--- config.mk ---
export PLATFORM = asap7
export DESIGN_NAME = locker_session_ctrl
export DESIGN_NICKNAME = d
export VERILOG_FILES = /design/src/rtl/locker_pkg.sv /design/src/rtl/locker_timer.sv /design/src/rtl/locker_session_ctrl.sv
export SDC_FILE = /design/constraint.sdc
export NUM_CORES = 1
export LEC_CHECK = 0
export BUFFER_PORTS_ARGS = -buffer_cell BUFx2_ASAP7_75t_R
export CAP_MARGIN = 20
export CORE_UTILIZATION = 54
export CORNER = TC
export DETAILED_ROUTE_END_ITERATION = 12
export GPL_ROUTABILITY_DRIVEN = 0
export GPL_TIMING_DRIVEN = 0
export PLACE_DENSITY = 0.81
export SLEW_MARGIN = 20
export SYNTH_ARGS = -nofsm -noshare
export SYNTH_HDL_FRONTEND = slang
export SYNTH_HIERARCHICAL = 1
export SYNTH_MINIMUM_KEEP_SIZE = 0
export SYNTH_SLANG_ARGS = --single-unit
--- constraint.sdc ---
# times in ps, capacitances in fF
create_clock -name clk -period 970 [get_ports clk]
set_clock_uncertainty 20 [all_clocks]
set_input_delay 48.5 -clock clk [delete_from_list [all_inputs] [get_ports clk]]
set_output_delay 48.5 -clock clk [all_outputs]
set_load 1 [all_outputs]
--- src/rtl/locker_pkg.sv ---
// Shared types and constants for the locker session controller.
// Holds the FSM state encoding, keypad codes, servo angles and timer width.
package locker_pkg;

  typedef enum logic [1:0] {
    ST_LOCKED  = 2'd0,
    ST_OPEN    = 2'd1,
    ST_LOCKOUT = 2'd2
  } state_t;

  localparam int unsigned TMR_W = 28;

  localparam logic [TMR_W-1:0] TMR_ZERO = {TMR_W{1'b0}};
  localparam logic [TMR_W-1:0] TMR_ONE  = {{(TMR_W-1){1'b0}}, 1'b1};

  localparam logic [3:0] KEY_IDLE_DEF   = 4'hF;
  localparam logic [3:0] RELOCK_KEY_DEF = 4'hB;

  localparam logic [7:0] ANGLE_OPEN_DEF   = 8'd90;
  localparam logic [7:0] ANGLE_CLOSED_DEF = 8'd0;

endpackage

--- src/rtl/locker_timer.sv ---
// Loadable down-counter shared by the door-open hold and the lockout period.
// Counts down while run is high and parks at zero; load takes priority.
module locker_timer
  import locker_pkg::*;
(
  input  logic             clk,
  input  logic             rst,
  input  logic             load,
  input  logic [TMR_W-1:0] load_value,
  input  logic             run,
  output logic [TMR_W-1:0] value,
  output logic             zero
);

  logic [TMR_W-1:0] count_r;
  logic [TMR_W-1:0] count_nxt_s;

  // Next count: load, decrement, or hold at zero / when idle.
  always_comb begin
    count_nxt_s = count_r;
    if (load) begin
      count_nxt_s = load_value;
    end else if (run && (count_r != TMR_ZERO)) begin
      count_nxt_s = count_r - TMR_ONE;
    end else begin
      count_nxt_s = count_r;
    end
  end

  // Count register.
  always_ff @(posedge clk) begin
    if (rst) begin
      count_r <= TMR_ZERO;
    end else begin
      count_r <= count_nxt_s;
    end
  end

  assign value = count_r;
  assign zero  = (count_r == TMR_ZERO);

endmodule

--- src/rtl/locker_session_ctrl.sv ---
// Locker session FSM: servo open/close sequencing, consecutive-failure
// counting and alarm-plus-lockout with keypad masking. All outputs registered.
module locker_session_ctrl
  import locker_pkg::*;
#(
  parameter logic [TMR_W-1:0] OPEN_CYCLES    = 28'd60000000,
  parameter logic [TMR_W-1:0] LOCKOUT_CYCLES = 28'd240000000,
  parameter logic [TMR_W-1:0] ALARM_CYCLES   = 28'd36000000,
  parameter logic [3:0]       MAX_FAIL       = 4'd3,
  parameter logic [7:0]       ANGLE_OPEN     = ANGLE_OPEN_DEF,
  parameter logic [7:0]       ANGLE_CLOSED   = ANGLE_CLOSED_DEF,
  parameter logic [3:0]       KEY_IDLE       = KEY_IDLE_DEF,
  parameter logic [3:0]       RELOCK_KEY     = RELOCK_KEY_DEF
) (
  input  logic       clk,
  input  logic       rst,
  input  logic [3:0] key_in,
  input  logic       pw_true,
  input  logic       pw_false,
  input  logic       timeout_flag,
  output logic [3:0] key_out,
  output logic [7:0] angle,
  output logic       alarm,
  output logic       locked_out,
  output logic [3:0] fail_cnt,
  output logic [1:0] state
);

  // Alarm is on while the timer is at or above this; zero means the whole lockout.
  localparam logic [TMR_W-1:0] ALARM_THRESH =
    (ALARM_CYCLES >= LOCKOUT_CYCLES) ? TMR_ZERO : (LOCKOUT_CYCLES - ALARM_CYCLES);

  state_t           state_r, state_nxt_s;
  logic [3:0]       fail_cnt_r, fail_nxt_s;
  logic [3:0]       prev_key_r;
  logic [3:0]       key_out_r, key_out_nxt_s;
  logic [7:0]       angle_r, angle_nxt_s;
  logic             alarm_r, alarm_nxt_s;
  logic             locked_out_r, locked_out_nxt_s;
  logic             load_s, run_s, relock_s;
  logic [TMR_W-1:0] load_val_s, tmr_value_s, tmr_after_s;
  logic             tmr_zero_s;
  logic [4:0]       fail_inc_s;

  locker_timer u_timer (
    .clk        (clk),
    .rst        (rst),
    .load       (load_s),
    .load_value (load_val_s),
    .run        (run_s),
    .value      (tmr_value_s),
    .zero       (tmr_zero_s)
  );

  // Next-state, failure count, timer control and next registered outputs.
  always_comb begin
    state_nxt_s = state_r;
    fail_nxt_s  = fail_cnt_r;
    load_s      = 1'b0;
    load_val_s  = TMR_ZERO;
    run_s       = (state_r == ST_OPEN) || (state_r == ST_LOCKOUT);
    relock_s    = (key_in == RELOCK_KEY) && (prev_key_r == KEY_IDLE);
    fail_inc_s  = {1'b0, fail_cnt_r} + 5'd1;

    case (state_r)
      ST_LOCKED: begin
        if (pw_false) begin
          if (fail_inc_s >= {1'b0, MAX_FAIL}) begin
            state_nxt_s = ST_LOCKOUT;
            load_s      = 1'b1;
            load_val_s  = LOCKOUT_CYCLES - TMR_ONE;
            fail_nxt_s  = MAX_FAIL;
          end else begin
            fail_nxt_s  = fail_inc_s[3:0];
          end
        end else if (pw_true) begin
          state_nxt_s = ST_OPEN;
          load_s      = 1'b1;
          load_val_s  = OPEN_CYCLES - TMR_ONE;
          fail_nxt_s  = 4'd0;
        end else begin
          state_nxt_s = ST_LOCKED;
        end
      end
      ST_OPEN: begin
        if (relock_s || tmr_zero_s) begin
          state_nxt_s = ST_LOCKED;
        end else begin
          state_nxt_s = ST_OPEN;
        end
      end
      ST_LOCKOUT: begin
        if (tmr_zero_s) begin
          state_nxt_s = ST_LOCKED;
          fail_nxt_s  = 4'd0;
        end else begin
          state_nxt_s = ST_LOCKOUT;
        end
      end
      default: begin
        state_nxt_s = ST_LOCKED;
      end
    endcase

    // Timer value that will be in place after this edge.
    if (load_s) begin
      tmr_after_s = load_val_s;
    end else if (run_s && !tmr_zero_s) begin
      tmr_after_s = tmr_value_s - TMR_ONE;
    end else begin
      tmr_after_s = tmr_value_s;
    end

    locked_out_nxt_s = (state_nxt_s == ST_LOCKOUT);
    alarm_nxt_s      = locked_out_nxt_s && (tmr_after_s >= ALARM_THRESH);
    angle_nxt_s      = (state_nxt_s == ST_OPEN) ? ANGLE_OPEN : ANGLE_CLOSED;
    key_out_nxt_s    = locked_out_nxt_s ? KEY_IDLE : key_in;
  end

  // State and output registers.
  always_ff @(posedge clk) begin
    if (rst) begin
      state_r      <= ST_LOCKED;
      fail_cnt_r   <= 4'd0;
      prev_key_r   <= KEY_IDLE;
      key_out_r    <= KEY_IDLE;
      angle_r      <= ANGLE_CLOSED;
      alarm_r      <= 1'b0;
      locked_out_r <= 1'b0;
    end else begin
      state_r      <= state_nxt_s;
      fail_cnt_r   <= fail_nxt_s;
      prev_key_r   <= key_in;
      key_out_r    <= key_out_nxt_s;
      angle_r      <= angle_nxt_s;
      alarm_r      <= alarm_nxt_s;
      locked_out_r <= locked_out_nxt_s;
    end
  end

  assign state      = state_r;
  assign fail_cnt   = fail_cnt_r;
  assign key_out    = key_out_r;
  assign angle      = angle_r;
  assign alarm      = alarm_r;
  assign locked_out = locked_out_r;

endmodule
After elaboration in Yosys (flattened, before gate mapping)
Index checks and enable logic that the tools add are counted.

Output and inout port bits: 20. Word-level logic and storage cells: 58. Flip-flop bits (word level): 52. Bits of input ports: 9.

$add $sub $neg: 2. Magnitude comparators: 2. Equal/unequal tests: 8. Muxes and demuxes: 24. Reduce and logical (&&, ||, !) cells: 14.

Operators with widths (number): 2-to-1 mux 28 bit (7); greater-or-equal comparator 28 bit (second input constant) (1); zero test 28 bit (1); nonzero test 28 bit (1); subtractor 28 x 1 -> 28 bit (second input constant) (1); 2-to-1 mux 26 bit (1); 2-to-1 mux 4 bit (4); equality test 4 bit (second input constant) (2); one-hot mux 4 bit (2 select lines) (1); 2-to-1 mux 7 bit (1); 2-to-1 mux 1 bit (6); 2-to-1 mux 2 bit (3); one-hot mux 2 bit (3 select lines) (1); adder 4 x 1 -> 5 bit (second input constant) (1); greater-or-equal comparator 5 x 2 -> 1 bit (second input constant) (1); equality test 2 x 1 -> 1 bit (second input constant) (2); equality test 2 bit (second input constant) (2); logical AND 1 bit (4); nonzero test 2 bit (2); != test 3 bit (second input constant) (1); AND reduction 3 bit (1); zero test 2 bit (1); logical OR 1 bit (2); != test 2 bit (second input constant) (1); other kinds (2) (2).

Logic depth before layout (Yosys ltp)
Gate-level depths: netlist (run 1).

Depth after elaboration: 8. Depth in mapped cells: 11. Mapped depth without buffers: 10.

Cells and area by module
Netlist (run 1), hierarchy kept.

Modules (own cells, without submodules): locker_timer (times used 1, cells an instance 239, area an instance 29.043 µm², sequential area each 8.165 µm²); locker_session_ctrl (times used 1, cells an instance 115, area an instance 12.947 µm², sequential area each 3.791 µm²).

Least setup slack after synthesis (run 1)
Ideal clock, no wire load.

Kind: flip-flop to flip-flop. Start point: register u_timer.count_r[2] (netlist: u_timer/value[2]). End point: register alarm_r (netlist: alarm). Setup time: 21.0 ps. Path buffers: 1. Path slack: 501.1 ps. Period minus slack after synthesis: 468.9 ps. Required time: 929.0 ps. Stages on the path, launching flop included: 12. Data arrival time: 427.8 ps. Cells stage by stage: DFFHQNx1 -> AND5x2 -> AND2x2 -> BUFx3 -> AND2x2 -> AND4x1 -> OR4x1 -> OR3x1 -> OR5x1 -> XOR2x2 -> OR4x1 -> AOI22x1.

Longest elaborated chain between the ends: 7. Elaborated cells between the ends (all ways): 13. Classes of those cells: add/sub: 1; order compare: 1; eq/ne: 1; mux: 5; reduce/logical: 5.

RTL lines: start: declaration (line locker_timer.sv:15) `logic [TMR_W-1:0] count_r;`; start signal: assignment (line locker_timer.sv:35) `count_r <= count_nxt_s;`; zero test 28 bit (*) (line locker_timer.sv:40) `assign zero = (count_r == TMR_ZERO);`; named net tmr_zero_s (line locker_session_ctrl.sv:42) `logic tmr_zero_s;`; zero test 1 bit (line locker_session_ctrl.sv:108) `end else if (run_s && !tmr_zero_s) begin`; logical AND 1 bit (line locker_session_ctrl.sv:108); 2-to-1 mux 28 bit (line locker_session_ctrl.sv:108); 2-to-1 mux 28 bit (line locker_session_ctrl.sv:106) `if (load_s) begin`; greater-or-equal comparator 28 bit (line locker_session_ctrl.sv:115) `alarm_nxt_s = locked_out_nxt_s && (tmr_after_s >= ALARM_THRESH);`; logical AND 1 bit (*) (line locker_session_ctrl.sv:115); end signal: assignment (line locker_session_ctrl.sv:136) `alarm_r <= alarm_nxt_s;`; end: declaration (line locker_session_ctrl.sv:38) `logic alarm_r, alarm_nxt_s;`.

Mark *: on every way through the listed nets, which the timed path passes. The rest lies on a longest branch. A chain may end at the register's enable or synchronous reset.

Final worst setup path (run 1)
Ends and elaborated chain as after synthesis.

==> results.md, run 1 <==
- Status: complete, no violations
- Hold Crit Class: input pin to register
- Dpl ws: 465 ps
- CTS root buf: BUFx2
- Post-synthesis simple-gate area fraction: 35.9%
- Fraction of layout cells with a size suffix above 1: 31.8%
- Finish-stage setup viols: 0
- FF-to-FF path depth: 11
- Most frequent cells in the layout: 53 x INVx1, 51 x BUFx2, 41 x DFFHQNx1
- Top cell family by delay on the critical path: simple AND/OR/NAND/NOR gates
- PortBufs: 21
- Tmin final: 515 ps
- Routed via count: 3485
- DRC viols: 0
- Max clock buf depth: 2
- M4 wire len: 101 µm
- Post-synthesis compound-gate area fraction: 22.2%
- Lkg Pwr: 0.0404 µW
- Int Pwr: 115 µW
- Die Y: 10.8 µm
- Full die area: 117 µm²
- First-pass iteration count of the detailed router: 4
- Post-synth top area cell: DFFHQNx1
- Final instance area: 47.1 µm²
- Core box area: 75.6 µm²
- Pwr Density: 3980 nW/µm²
- Dominant combinational cell family by area after synthesis: simple AND/OR/NAND/NOR gates
- Yosys cell types: 37
- Hold path depth: 3
- Total clock sinks: 41
- Syn Area/Cell: 0.119 µm²
- First-pass GRT wire length: 1.47 mm
- Syn. warnings: 33
- Maximum VDD drop: 1.17 mV
- Synth Instances: 354
- Switching fraction of total power: 38.7%
- Routed vias/inst: 7.58
- Register area share after synthesis: 28.5%
- RSZ-0062 raised after global routing: false
- CP Launch Type: register
- Xor and xnor area share after synthesis: 3.06%
- Number of buffers created by CTS: 5
- Max-slew violation count: 0
- Worst R2R End: alarm
- Switching Power: 72.6 µW
- Max cap viols: 0
- RR Startpoint: u_timer/value[2]
- Crit Path Max Fanout: 10
- Seq cells post-synth: 41
- Cells along the critical path: AND5x2, AND2x2, BUFx3, AND2x2, AND4x1, OR4x1, OR3x1, OR5x1, XOR2x2, OR4x1, AOI22x1
- Top layer in use: M5
- M2 wire length: 329 µm
- Final Hold Fails: 0
- Final Util: 62.3%
- Clock share of power: 18.7%
- Hold slack: 4.41 ps
- Critical path arrival: 538 ps
- CP endpoint kind: register
- Worst-Skew Late Latency: 57 ps
- CP max-delay cell: DFFHQNx1
- Fill count: 446
- NumNets Final: 404
- Gates resized, CTS repair: 0
- Share of the synthesized area in the top cell type: 28.5%
- Total grt overflow: 0
- Netlist Area Pre-Place: 42.0 µm²
- Drt total wl: 935 µm
- Worst slew pin tran: 110 ps
- Initial Utilization: 55.6%
- IO Count: 29
- CP max stage delay: 77 ps
- Min-Delay Endpoint: state[0]
- Area Overhead vs Synth: 12.1%
- CTS tree: done
- Reg clk slew, reported paths: 43 ps
- DR iter-0 viols: 79
- Detail Placement HPWL: 706 µm
- Hold Startpoint: pw_false
- Seq pwr share: 34.3%
- DR WL M3: 482 µm
- Commonest non-fill, non-tap cell in the layout: INVx1
- Period utilisation layout: 53.1%
- Max frequency: 1940 MHz
- Setup ws final: 455 ps
- Die Wd: 10.8 µm
- CP bufs+invs: 1
- Cell Rows: 32
- Post-CTS Setup Bufs: 0
- Post-synthesis adder-cell area fraction: 0%
- Area after DPL: 45.7 µm²
- # diodes: 0
- Pin count of the biggest net entering global routing: 15
- WS Path Type: register to register
- Gr usage total: 9.95%
- Setup TNS: 0 ps
- Worst R2R Setup Slack: 455 ps
- Vias in the first global route: 3149
- Final ANT Viol Nets: 0
- Routed WL per cell: 2.03 µm
- CP required: 993 ps
- Comb pwr share: 47.0%
- H-tree depth: 2
- Relative slew margins: 65.6%
- Largest cells by area after synthesis: DFFHQNx1 28%, AND3x1 6.9%, INVx1 5.5%
==> cell type report <==
cell class,instances,area (µm²),area share [%]
multi-input cells,233,25.7,54.5
flip-flops and latches,41,12.0,25.4
inverters,54,2.38,5.05
plain buffers,25,1.95,4.15
repair buffers,26,1.90,4.03
well taps,64,1.87,3.96
clock buffers,6,0.802,1.70
tie cells,9,0.394,0.836
clock inverters,2,0.175,0.372
==> metal layers <==
metal,up-vias,GRT usage [%]
M7,-,0
M6,0,0
M5,0,2.19
M4,32,2.10
M3,260,21.6
M2,1833,21.8
M1,1360,-
==> power by group through the flow <==
stage | clock [µW] | sequential, µW | combinational [µW]
finish | 35.0 | 64.3 | 88.2
global route | 36.6 | 64.6 | 91.0
CTS | 35.3 | 64.1 | 87.2
detailed placement | 0 | 66.5 | 86.5
global placement | 0 | 66.4 | 85.5
floorplan | 0 | 65.3 | 75.7
==> cells in the mapped netlist (all sizes together) <==
cell    instances
INV            54
TIELO           1
AO221           8
OA211          12
BUF            25
OA31            3
OA21           14
NOR2            5
NOR3            2
XNOR2           4
DFFHQN         41
AOI22           1
OR5             8
OR2             7
NAND2          11
AOI211          8
AO21           13
OAI21           3
AO32            4
AND4           24
OR4            10
AOI221          1
AND5            8
AOI21           4
AO31            2
XOR2            4
OR3            24
NAND3           6
AND2           14
AND3           33
==> state kept, by name, indices dropped and copies added, names as in the netlist <==
register       count
alarm              1
fail_cnt           2
key_out            4
locked_out         1
prev_key_r         4
state              1
u_timer/value     28
==> metrics by stage <==
step | instances | total power, µW
2_1_floorplan | 362 | 141
3_3_place_gp | 447 | 152
3_5_place_dp | 447 | 153
4_1_cts | 460 | 187
5_1_grt | 460 | 192
6_report | 460 | 188
==> timing repair <==
action                                  in CTS  in global routing
endpoints found under the setup margin       0                  0
hold buffers                                 5                  0
hold endpoints to repair                     9                  0
==> worst min-delay path, cell delays in order <==
cell	delay (ps)
BUFx2	15
OR3x1	24
AOI21x1	13
==> how the worst max path moves through the flow <==
stage | from | slack (ps) | endpoint | depth (start not counted)
2_1_floorplan | u_timer/value[2] | 501 | alarm | 11
6_report | u_timer/value[2] | 455 | alarm | 11
5_1_grt | u_timer/value[0] | 448 | alarm | 11
3_5_place_dp | u_timer/value[2] | 465 | alarm | 11
4_1_cts | u_timer/value[0] | 460 | alarm | 11
3_3_place_gp | u_timer/value[2] | 472 | alarm | 11
==> kinds of logic after synthesis <==
| kind of cell | after synthesis |
|---|---|
| AO/OA/AOI/OAI | 73 |
| flip-flops | 41 |
| AND/OR/NAND/NOR | 152 |
| XOR/XNOR | 8 |
| other | 1 |
| buffers and inverters | 79 |
Power figures use the tool's default switching activity.
==> run 2: changes to the inputs <==
--- a/config.mk
+++ b/config.mk
@@ -5,6 +5,7 @@
 export SDC_FILE = /design/constraint.sdc
 export NUM_CORES = 1
 export LEC_CHECK = 0
+export ABC_AREA = 1
 export BUFFER_PORTS_ARGS = -buffer_cell BUFx2_ASAP7_75t_R
 export CAP_MARGIN = 20
 export CORE_UTILIZATION = 54
@@ -12,7 +13,7 @@
 export DETAILED_ROUTE_END_ITERATION = 12
 export GPL_ROUTABILITY_DRIVEN = 0
 export GPL_TIMING_DRIVEN = 0
-export PLACE_DENSITY = 0.81
+export PLACE_DENSITY = 0.8
 export SLEW_MARGIN = 20
 export SYNTH_ARGS = -nofsm -noshare
 export SYNTH_HDL_FRONTEND = slang
==> constraint.sdc (replaced) <==
# times in ps, capacitances in fF
create_clock -name clk -period 490 [get_ports clk]
set_clock_uncertainty 20 [all_clocks]
set_input_delay 24.5 -clock clk [delete_from_list [all_inputs] [get_ports clk]]
set_output_delay 24.5 -clock clk [all_outputs]
set_load 1 [all_outputs]
==> run 2 against run 1 <==
Effect of this change:
- critical path depth increased by 5
- setup slack got worse by 430 ps
- sequential power increased by 110%
- design area increased by 41%
- total power increased to 3.1 times the previous value
- count of clock-buffer cells in the layout increased by 2
- utilization decreased by 0.59 points
- first-iteration DRC count decreased by 29%
- critical path type unchanged
- largest power group unchanged
==> results.md, run 2 <==
- Cells along the critical path: NAND2x1, NOR2x2, NAND2x2, NOR2x2, AND4x1, AOI21x1, NAND2x2, INVx1, NAND3x1, NAND2x1, NOR2x1, NAND2x1, AOI21x1, NOR2x1, NAND2x1, AOI21x1
- Gr usage total: 9.75% (-0.20 points)
- Seq pwr share: 22.7% (-12 points)
- Period utilisation layout: 94.4% (+41 points)
- Max-slew violation count: 0 (unchanged)
- Pwr Density: 8770 nW/µm² (+120%)
- Post-synth top area cell: DFFHQNx1
- Post-synth top flop: DFFHQNx1
- M4 wire len: 100 µm (-0.99%)
- Routed via count: 4447 (+28%)
- CTS root buf: BUFx2
- Switching Power: 294 µW (+300%)
- Max clock buf depth: 2 (unchanged)
- Int Pwr: 288 µW (+150%)
- Largest cells by area after synthesis: DFFHQNx1 20%, NAND2x1 14%, AOI21x1 12%
- Yosys cell types: 30 (-19%)
- Critical path arrival: 487 ps (-51 ps)
- Total grt overflow: 0 (unchanged)
- Lkg Pwr: 0.0557 µW (+38%)
- Worst-Skew Late Latency: 57 ps (about the same)
- RSZ-0062 raised after global routing: false
- Most frequent cells in the layout: 97 x NAND2x1, 90 x INVx1, 71 x NOR2x1
- CP required: 514 ps (-478 ps)
- DR iter-0 viols: 56 (-29%)
- Cell Rows: 38 (+19%)
- Clock share of power: 10.9% (-7.8 points)
- # diodes: 0 (unchanged)
- Netlist Area Pre-Place: 59.7 µm² (+42%)
- Relative slew margins: 45.1% (-20 points)
- Multi-input gate area: 41.7 µm² (+62%)
- CP bufs+invs: 1 (unchanged)
- Routed vias/inst: 6.43 (-15%)
- DRC viols: 0 (unchanged)
- WS Path Type: register to register
- Number of buffers created by CTS: 5 (unchanged)
- Detail Placement HPWL: 969 µm (+37%)
- Core box area: 107 µm² (+42%)
- PortBufs: 21 (unchanged)
- Vias in the first global route: 4239 (+35%)
- H-tree depth: 2 (unchanged)
- NumNets Final: 624 (+54%)
- Initial Utilization: 55.6% (about the same)
- Finish-stage setup viols: 0 (unchanged)
- Top cell family by delay on the critical path: simple AND/OR/NAND/NOR gates
- CP max stage delay: 80 ps (+3 ps)
- Comb pwr share: 66.4% (+19 points)
- Share of the synthesized area in the top cell type: 20.0% (-8.5 points)
- CP Launch Type: register
- Register area share after synthesis: 20.0% (-8.5 points)
- Fraction of layout cells with a size suffix above 1: 24.5% (-7.3 points)
- Tmin final: 463 ps (-52.4 ps)
- Syn Area/Cell: 0.107 µm² (-9.6%)
- Most common cell in the netlist: NAND2x1
- Routed WL per cell: 1.76 µm (-13%)
- IO Count: 29 (unchanged)
- Total clock sinks: 41 (unchanged)
- Final ANT Viol Nets: 0 (unchanged)
- Pin count of the biggest net entering global routing: 18 (+3)
- Drt total wl: 1.22 mm (+30%)
- Cell repeated most along the worst path: NAND2x1
- Max frequency: 2160 MHz (+11%)
- CP endpoint kind: register
- First-pass GRT wire length: 1.96 mm (+33%)
- M2 wire length: 445 µm (+35%)
- First-pass iteration count of the detailed router: 4 (unchanged)
- Syn. warnings: 33 (unchanged)
- Crit Path Max Fanout: 7 (-3)
- Seq cells post-synth: 41 (unchanged)
- Commonest non-fill, non-tap cell in the layout: NAND2x1
- Reg clk slew, reported paths: 41 ps (-2 ps)
- Maximum VDD drop: 3.42 mV (+190%)
- Full die area: 157 µm² (+34%)
- Die Y: 12.5 µm (+16%)
- Register area: 12.0 µm² (unchanged)
- Area Overhead vs Synth: 11.0%
- Top post-synthesis cells by count: 97 x NAND2x1, 90 x INVx1, 71 x NOR2x1, 61 x AOI21x1, 41 x DFFHQNx1
- Max reg flops: 28 (unchanged)
- Fill count: 589 (+32%)
- Die Wd: 12.5 µm (+16%)
- Switching fraction of total power: 50.5% (+12 points)
- Tot Pwr: 582 µW (+210%)
- Final Hold Fails: 0 (unchanged)
- DR WL M3: 659 µm (+37%)
- Max cap viols: 0 (unchanged)
- Hold Crit Class: input pin to register
- CP max-delay cell: DFFHQNx1
- FFs w/ async S/R, synth: 0% (unchanged)
- Synth Instances: 557 (+57%)
- CTS tree: done
- Worst slew pin tran: 176 ps (+65.6 ps)
- Status: complete, no violations
- Setup TNS: 0 ps (unchanged)
## run 2: changes by cell type in the layout (fill, tap and decap cells not counted), sizes merged, moves of 21 or more
cell / previous run / this run
NAND2: 11 / 102
NOR2: 5 / 75
AOI21: 4 / 61
INV: 56 / 93
AND3: 33 / 9
OAI21: 3 / 25
AND2: 14 / 35
AND4: 24 / 3
## run 2: layer usage
layer,share of wire [%],GRT usage [%],vias up
M7,0,0,-
M6,0,0,0
M5,1.1,1.29,0
M4,8.2,1.74,17
M3,54,22.6,199
M2,37,20.9,2391
M1,-,-,1840
## run 2: area by class of cell
class                   count  area share (%)
repair buffers             43            4.77
well taps                  76            3.34
multi-input cells         396            62.8
tie cells                   9           0.594
clock buffers               8            1.28
plain buffers              26            2.97
flip-flops and latches     41            18.0
inverters                  93            6.20
## run 2: final timing paths
check,slack [ps],to,start,depth (start not counted)
max reg2reg,27,alarm,u_timer/value[3],16
max,27,alarm,u_timer/value[3],16
min reg2reg,41,u_timer/value[5],u_timer/value[5],1
min,2,fail_cnt[1],pw_false,4
## run 2: cell families (layout without fill, tap and decap cells)
family                 count (synthesis)  after routing  share of synthesized area [%]
other                                  1              9                         0.0732
flip-flops                            41             41                           20.0
XOR/XNOR                              14             14                           3.76
buffers and inverters                119            170                           10.2
AO/OA/AOI/OAI                        114            114                           21.9
AND/OR/NAND/NOR                      268            268                           44.0
## run 2: repair_timing
action | in CTS | in global routing
endpoints found under the hold margin | 13 | 0
setup endpoints to repair | 0 | 1
setup buffers | 0 | 2
hold buffers | 20 | 0
resized for setup | 0 | 0
## run 2: worst reg2reg max path, stage by stage, from the launching register on
cell and delay, ps:
DFFHQNx1 80, NAND2x1 30, NOR2x2 28, NAND2x2 29, NOR2x2 27, AND4x1 30, AOI21x1 48, NAND2x2 28
INVx1 22, NAND3x1 15, NAND2x1 18, NOR2x1 14, NAND2x1 14, AOI21x1 14, NOR2x1 14, NAND2x1 10
AOI21x1 12
## run 2: power groups by stage
stage | combinational (µW) | clock [µW] | sequential [µW]
after floorplan | 341 | 0 | 135
after global placement | 374 | 0 | 136
after detailed placement | 379 | 0 | 137
after CTS | 383 | 62.9 | 132
after global routing | 403 | 66.0 | 133
final | 386 | 63.3 | 132
## run 2: per-stage QoR
stage / utilization (%) / setup slack, ps / instances / hold slack, ps / cell area, µm²
final: 61.7 / 27.3 / 692 / 2.32 / 66.3
after detailed placement: 59.4 / 15.8 / 662 / 24.9 / 63.8
after global placement: 59.4 / 18.6 / 662 / 25.0 / 63.8
after global routing: 61.7 / 8.70 / 692 / 0.275 / 66.3
after CTS: 61.5 / 14.2 / 690 / 1.79 / 66.1
after floorplan: - / 57.8 / 565 / -0.791 / 60.1
==> run 3: changes to the inputs <==
--- a/config.mk
+++ b/config.mk
@@ -12,7 +12,7 @@
 export CORNER = TC
 export DETAILED_ROUTE_END_ITERATION = 12
 export GPL_ROUTABILITY_DRIVEN = 0
-export GPL_TIMING_DRIVEN = 0
+export GPL_TIMING_DRIVEN = 1
 export PLACE_DENSITY = 0.8
 export SLEW_MARGIN = 20
 export SYNTH_ARGS = -nofsm -noshare
==> run 3 against run 2 <==
Effect of this change:
- first-iteration DRC count down 54%
- non-clock buffer count decreased by 20
- routed wire length is 7.4% lower
- sequential cell count did not move
- cell count fell by 3.2%
- highest routed layer unchanged
- total power down 2.7%
- largest cell class unchanged
- count of clock-buffer cells in the layout decreased by 2
- critical path depth did not move
- die area is the same
- via count decreased by 3.8%
- clock power is 20% lower
==> results.md, run 3 (synthesis gave the netlist of run 2 again) <==
- Status: complete, no violations
- M2 wire length: 433 µm (-2.7%)
- Routed via count: 4278 (-3.8%)
- Number of buffers created by CTS: 5 (unchanged)
- DRC viols: 0 (unchanged)
- Full die area: 157 µm² (unchanged)
- Routed WL per cell: 1.69 µm (-4.3%)
- WS Path Type: register to register
- Gates resized, CTS repair: 0 (unchanged)
- Core box area: 107 µm² (unchanged)
- CP endpoint kind: register
- Final Hold Fails: 0 (unchanged)
- CP required: 512 ps (-3 ps)
- Final instance area: 64.7 µm² (-2.4%)
- Total grt overflow: 0 (unchanged)
- IO Count: 29 (unchanged)
- Worst-Skew Late Latency: 55 ps (-2 ps)
- Comb pwr share: 68.1% (+1.7 points)
- FF-to-FF path depth: 16 (unchanged)
- CP bufs+invs: 1 (unchanged)
- Drt total wl: 1.13 mm (-7.4%)
- Reg clk slew, reported paths: 38 ps (-2 ps)
- Setup TNS: 0 ps (unchanged)
- Cell Rows: 38 (unchanged)
- Critical path arrival: 479 ps (-8 ps)
- First-pass GRT wire length: 1.86 mm (-5.3%)
- Cells along the critical path: NAND2x1, NOR2x1, NAND2x1, NOR2x2, AND4x1, AOI21x1, NAND2x2, INVx1, NAND3x1, NAND2x1, NOR2x1, NAND2x1, AOI21x1, NOR2x1, NAND2x1, AOI21x1
- Max reg flops: 28 (unchanged)
- Seq pwr share: 22.9% (+0.2 points)
- Period utilisation layout: 93.3% (-1.2 points)
- Vias in the first global route: 4132 (-2.5%)
- Max frequency: 2190 MHz (+1.3%)
- # diodes: 0 (unchanged)
- H-tree depth: 2 (unchanged)
- Switching Power: 289 µW (-1.6%)
- Fill count: 567 (-3.7%)
- Area Overhead vs Synth: 8.37%
- Hold Crit Class: input pin to register
- Relative slew margins: 48.0% (+2.9 points)
- CP max stage delay: 75 ps (-4 ps)
- Lkg Pwr: 0.0542 µW (-2.7%)
- Pin count of the biggest net entering global routing: 26 (+8)
- Gr usage total: 9.13% (-0.62 points)
- RSZ-0062 raised after global routing: false
- Max-slew violation count: 0 (unchanged)
- Die Y: 12.5 µm (unchanged)
- Clock share of power: 9.0% (-1.9 points)
- DR iter-0 viols: 26 (-54%)
- Final ANT Viol Nets: 0 (unchanged)
- Routed vias/inst: 6.39 (-0.64%)
- Pwr Density: 8740 nW/µm² (-0.32%)
- DR WL M3: 610 µm (-7.4%)
- M4 wire len: 79 µm (-21%)
- Finish-stage setup viols: 0 (unchanged)
- Commonest non-fill, non-tap cell in the layout: NAND2x1
- CP max-delay cell: DFFHQNx1
- PortBufs: 21 (unchanged)
- Tmin final: 457 ps (-5.73 ps)
- First-pass iteration count of the detailed router: 2 (-2)
- Worst slew pin tran: 166 ps (-9.29 ps)
- Most frequent cells in the layout: 97 x NAND2x1, 89 x INVx1, 71 x NOR2x1
- Max clock buf depth: 2 (unchanged)
- Int Pwr: 277 µW (-3.7%)
- CP Launch Type: register
- Crit Path Max Fanout: 5 (-2)
- Die Wd: 12.5 µm (unchanged)
- Switching fraction of total power: 51.0% (+0.54 points)
- CTS tree: done
- Number of cells on the critical path: 16 (unchanged)
- Total clock sinks: 41 (unchanged)
- CTS root buf: BUFx2
- Cell repeated most along the worst path: NAND2x1
- Area after DPL: 63.2 µm² (-1.0%)
- Detail Placement HPWL: 907 µm (-6.4%)
- Hold path depth: 5 (+1)
- NumNets Final: 604 (-3.2%)
- Initial Utilization: 55.6% (unchanged)
- Maximum VDD drop: 3.03 mV (-11%)
- Fraction of layout cells with a size suffix above 1: 21.9% (-2.6 points)
- Top cell family by delay on the critical path: simple AND/OR/NAND/NOR gates
- Max cap viols: 0 (unchanged)
run 3: power by group through the flow:
stage               Sequential, µW  Clock, µW  Combinational [µW]
floorplan                      135          0                 341
CTS                            129       50.7                 383
global route                   130       53.7                 403
detailed placement             134          0                 381
global placement               134          0                 375
finish                         130       50.9                 386
run 3: cell type report:
cell class	instances	area [µm²]	share of cell area, %
Tap cell	76	2.22	3.42
Inverter	93	4.13	6.37
Clock buffer	6	0.569	0.878
Tie cell	9	0.394	0.608
Sequential cell	41	12.0	18.5
Multi-Input combinational cell	396	41.7	64.3
Timing Repair Buffer	49	3.82	5.90
run 3: final timing paths:
path                     startpoint                to  slack (ps)
setup reg to reg  u_timer/value[14]             alarm          33
hold reg to reg    u_timer/value[5]  u_timer/value[5]          43
hold / removal            key_in[1]     prev_key_r[1]           2
setup / recovery  u_timer/value[14]             alarm          33
run 3: per-stage QoR:
| stage | cells | hold WS (ps) | power, µW | utilization [%] | setup WS [ps] |
|---|---|---|---|---|---|
| 6_report | 670 | 1.53 | 566 | 60.2 | 33.1 |
| 5_1_grt | 670 | 0.00192 | 587 | 60.2 | 15.0 |
| 4_1_cts | 668 | 0.776 | 563 | 60.1 | 21.8 |
| 3_5_place_dp | 651 | 30.0 | 515 | 58.8 | 26.0 |
| 3_3_place_gp | 651 | 29.4 | 509 | 58.8 | 33.4 |
| 2_1_floorplan | 565 | -0.791 | 476 | - | 57.8 |
run 3: routing by layer:
layer	vias to the layer above	part of all wire, %	track usage [%]
M6	0	0	0
M3	156	54	21.1
M5	0	0.53	0.781
M7	-	0	0
M4	9	7.0	1.74
M2	2315	38	19.9
M1	1798	-	-
run 3: tightest hold or removal path, cell delays in order:
cell and delay (ps):
BUFx2 15, BUFx2 17, BUFx2 17, INVx1 10
NAND2x1 10
run 3: timing repair:
action / CTS / global route
hold endpoints to repair: 11 / 0
setup endpoints to repair: 0 / 1
hold buffers: 11 / 0
setup buffers: 0 / 2
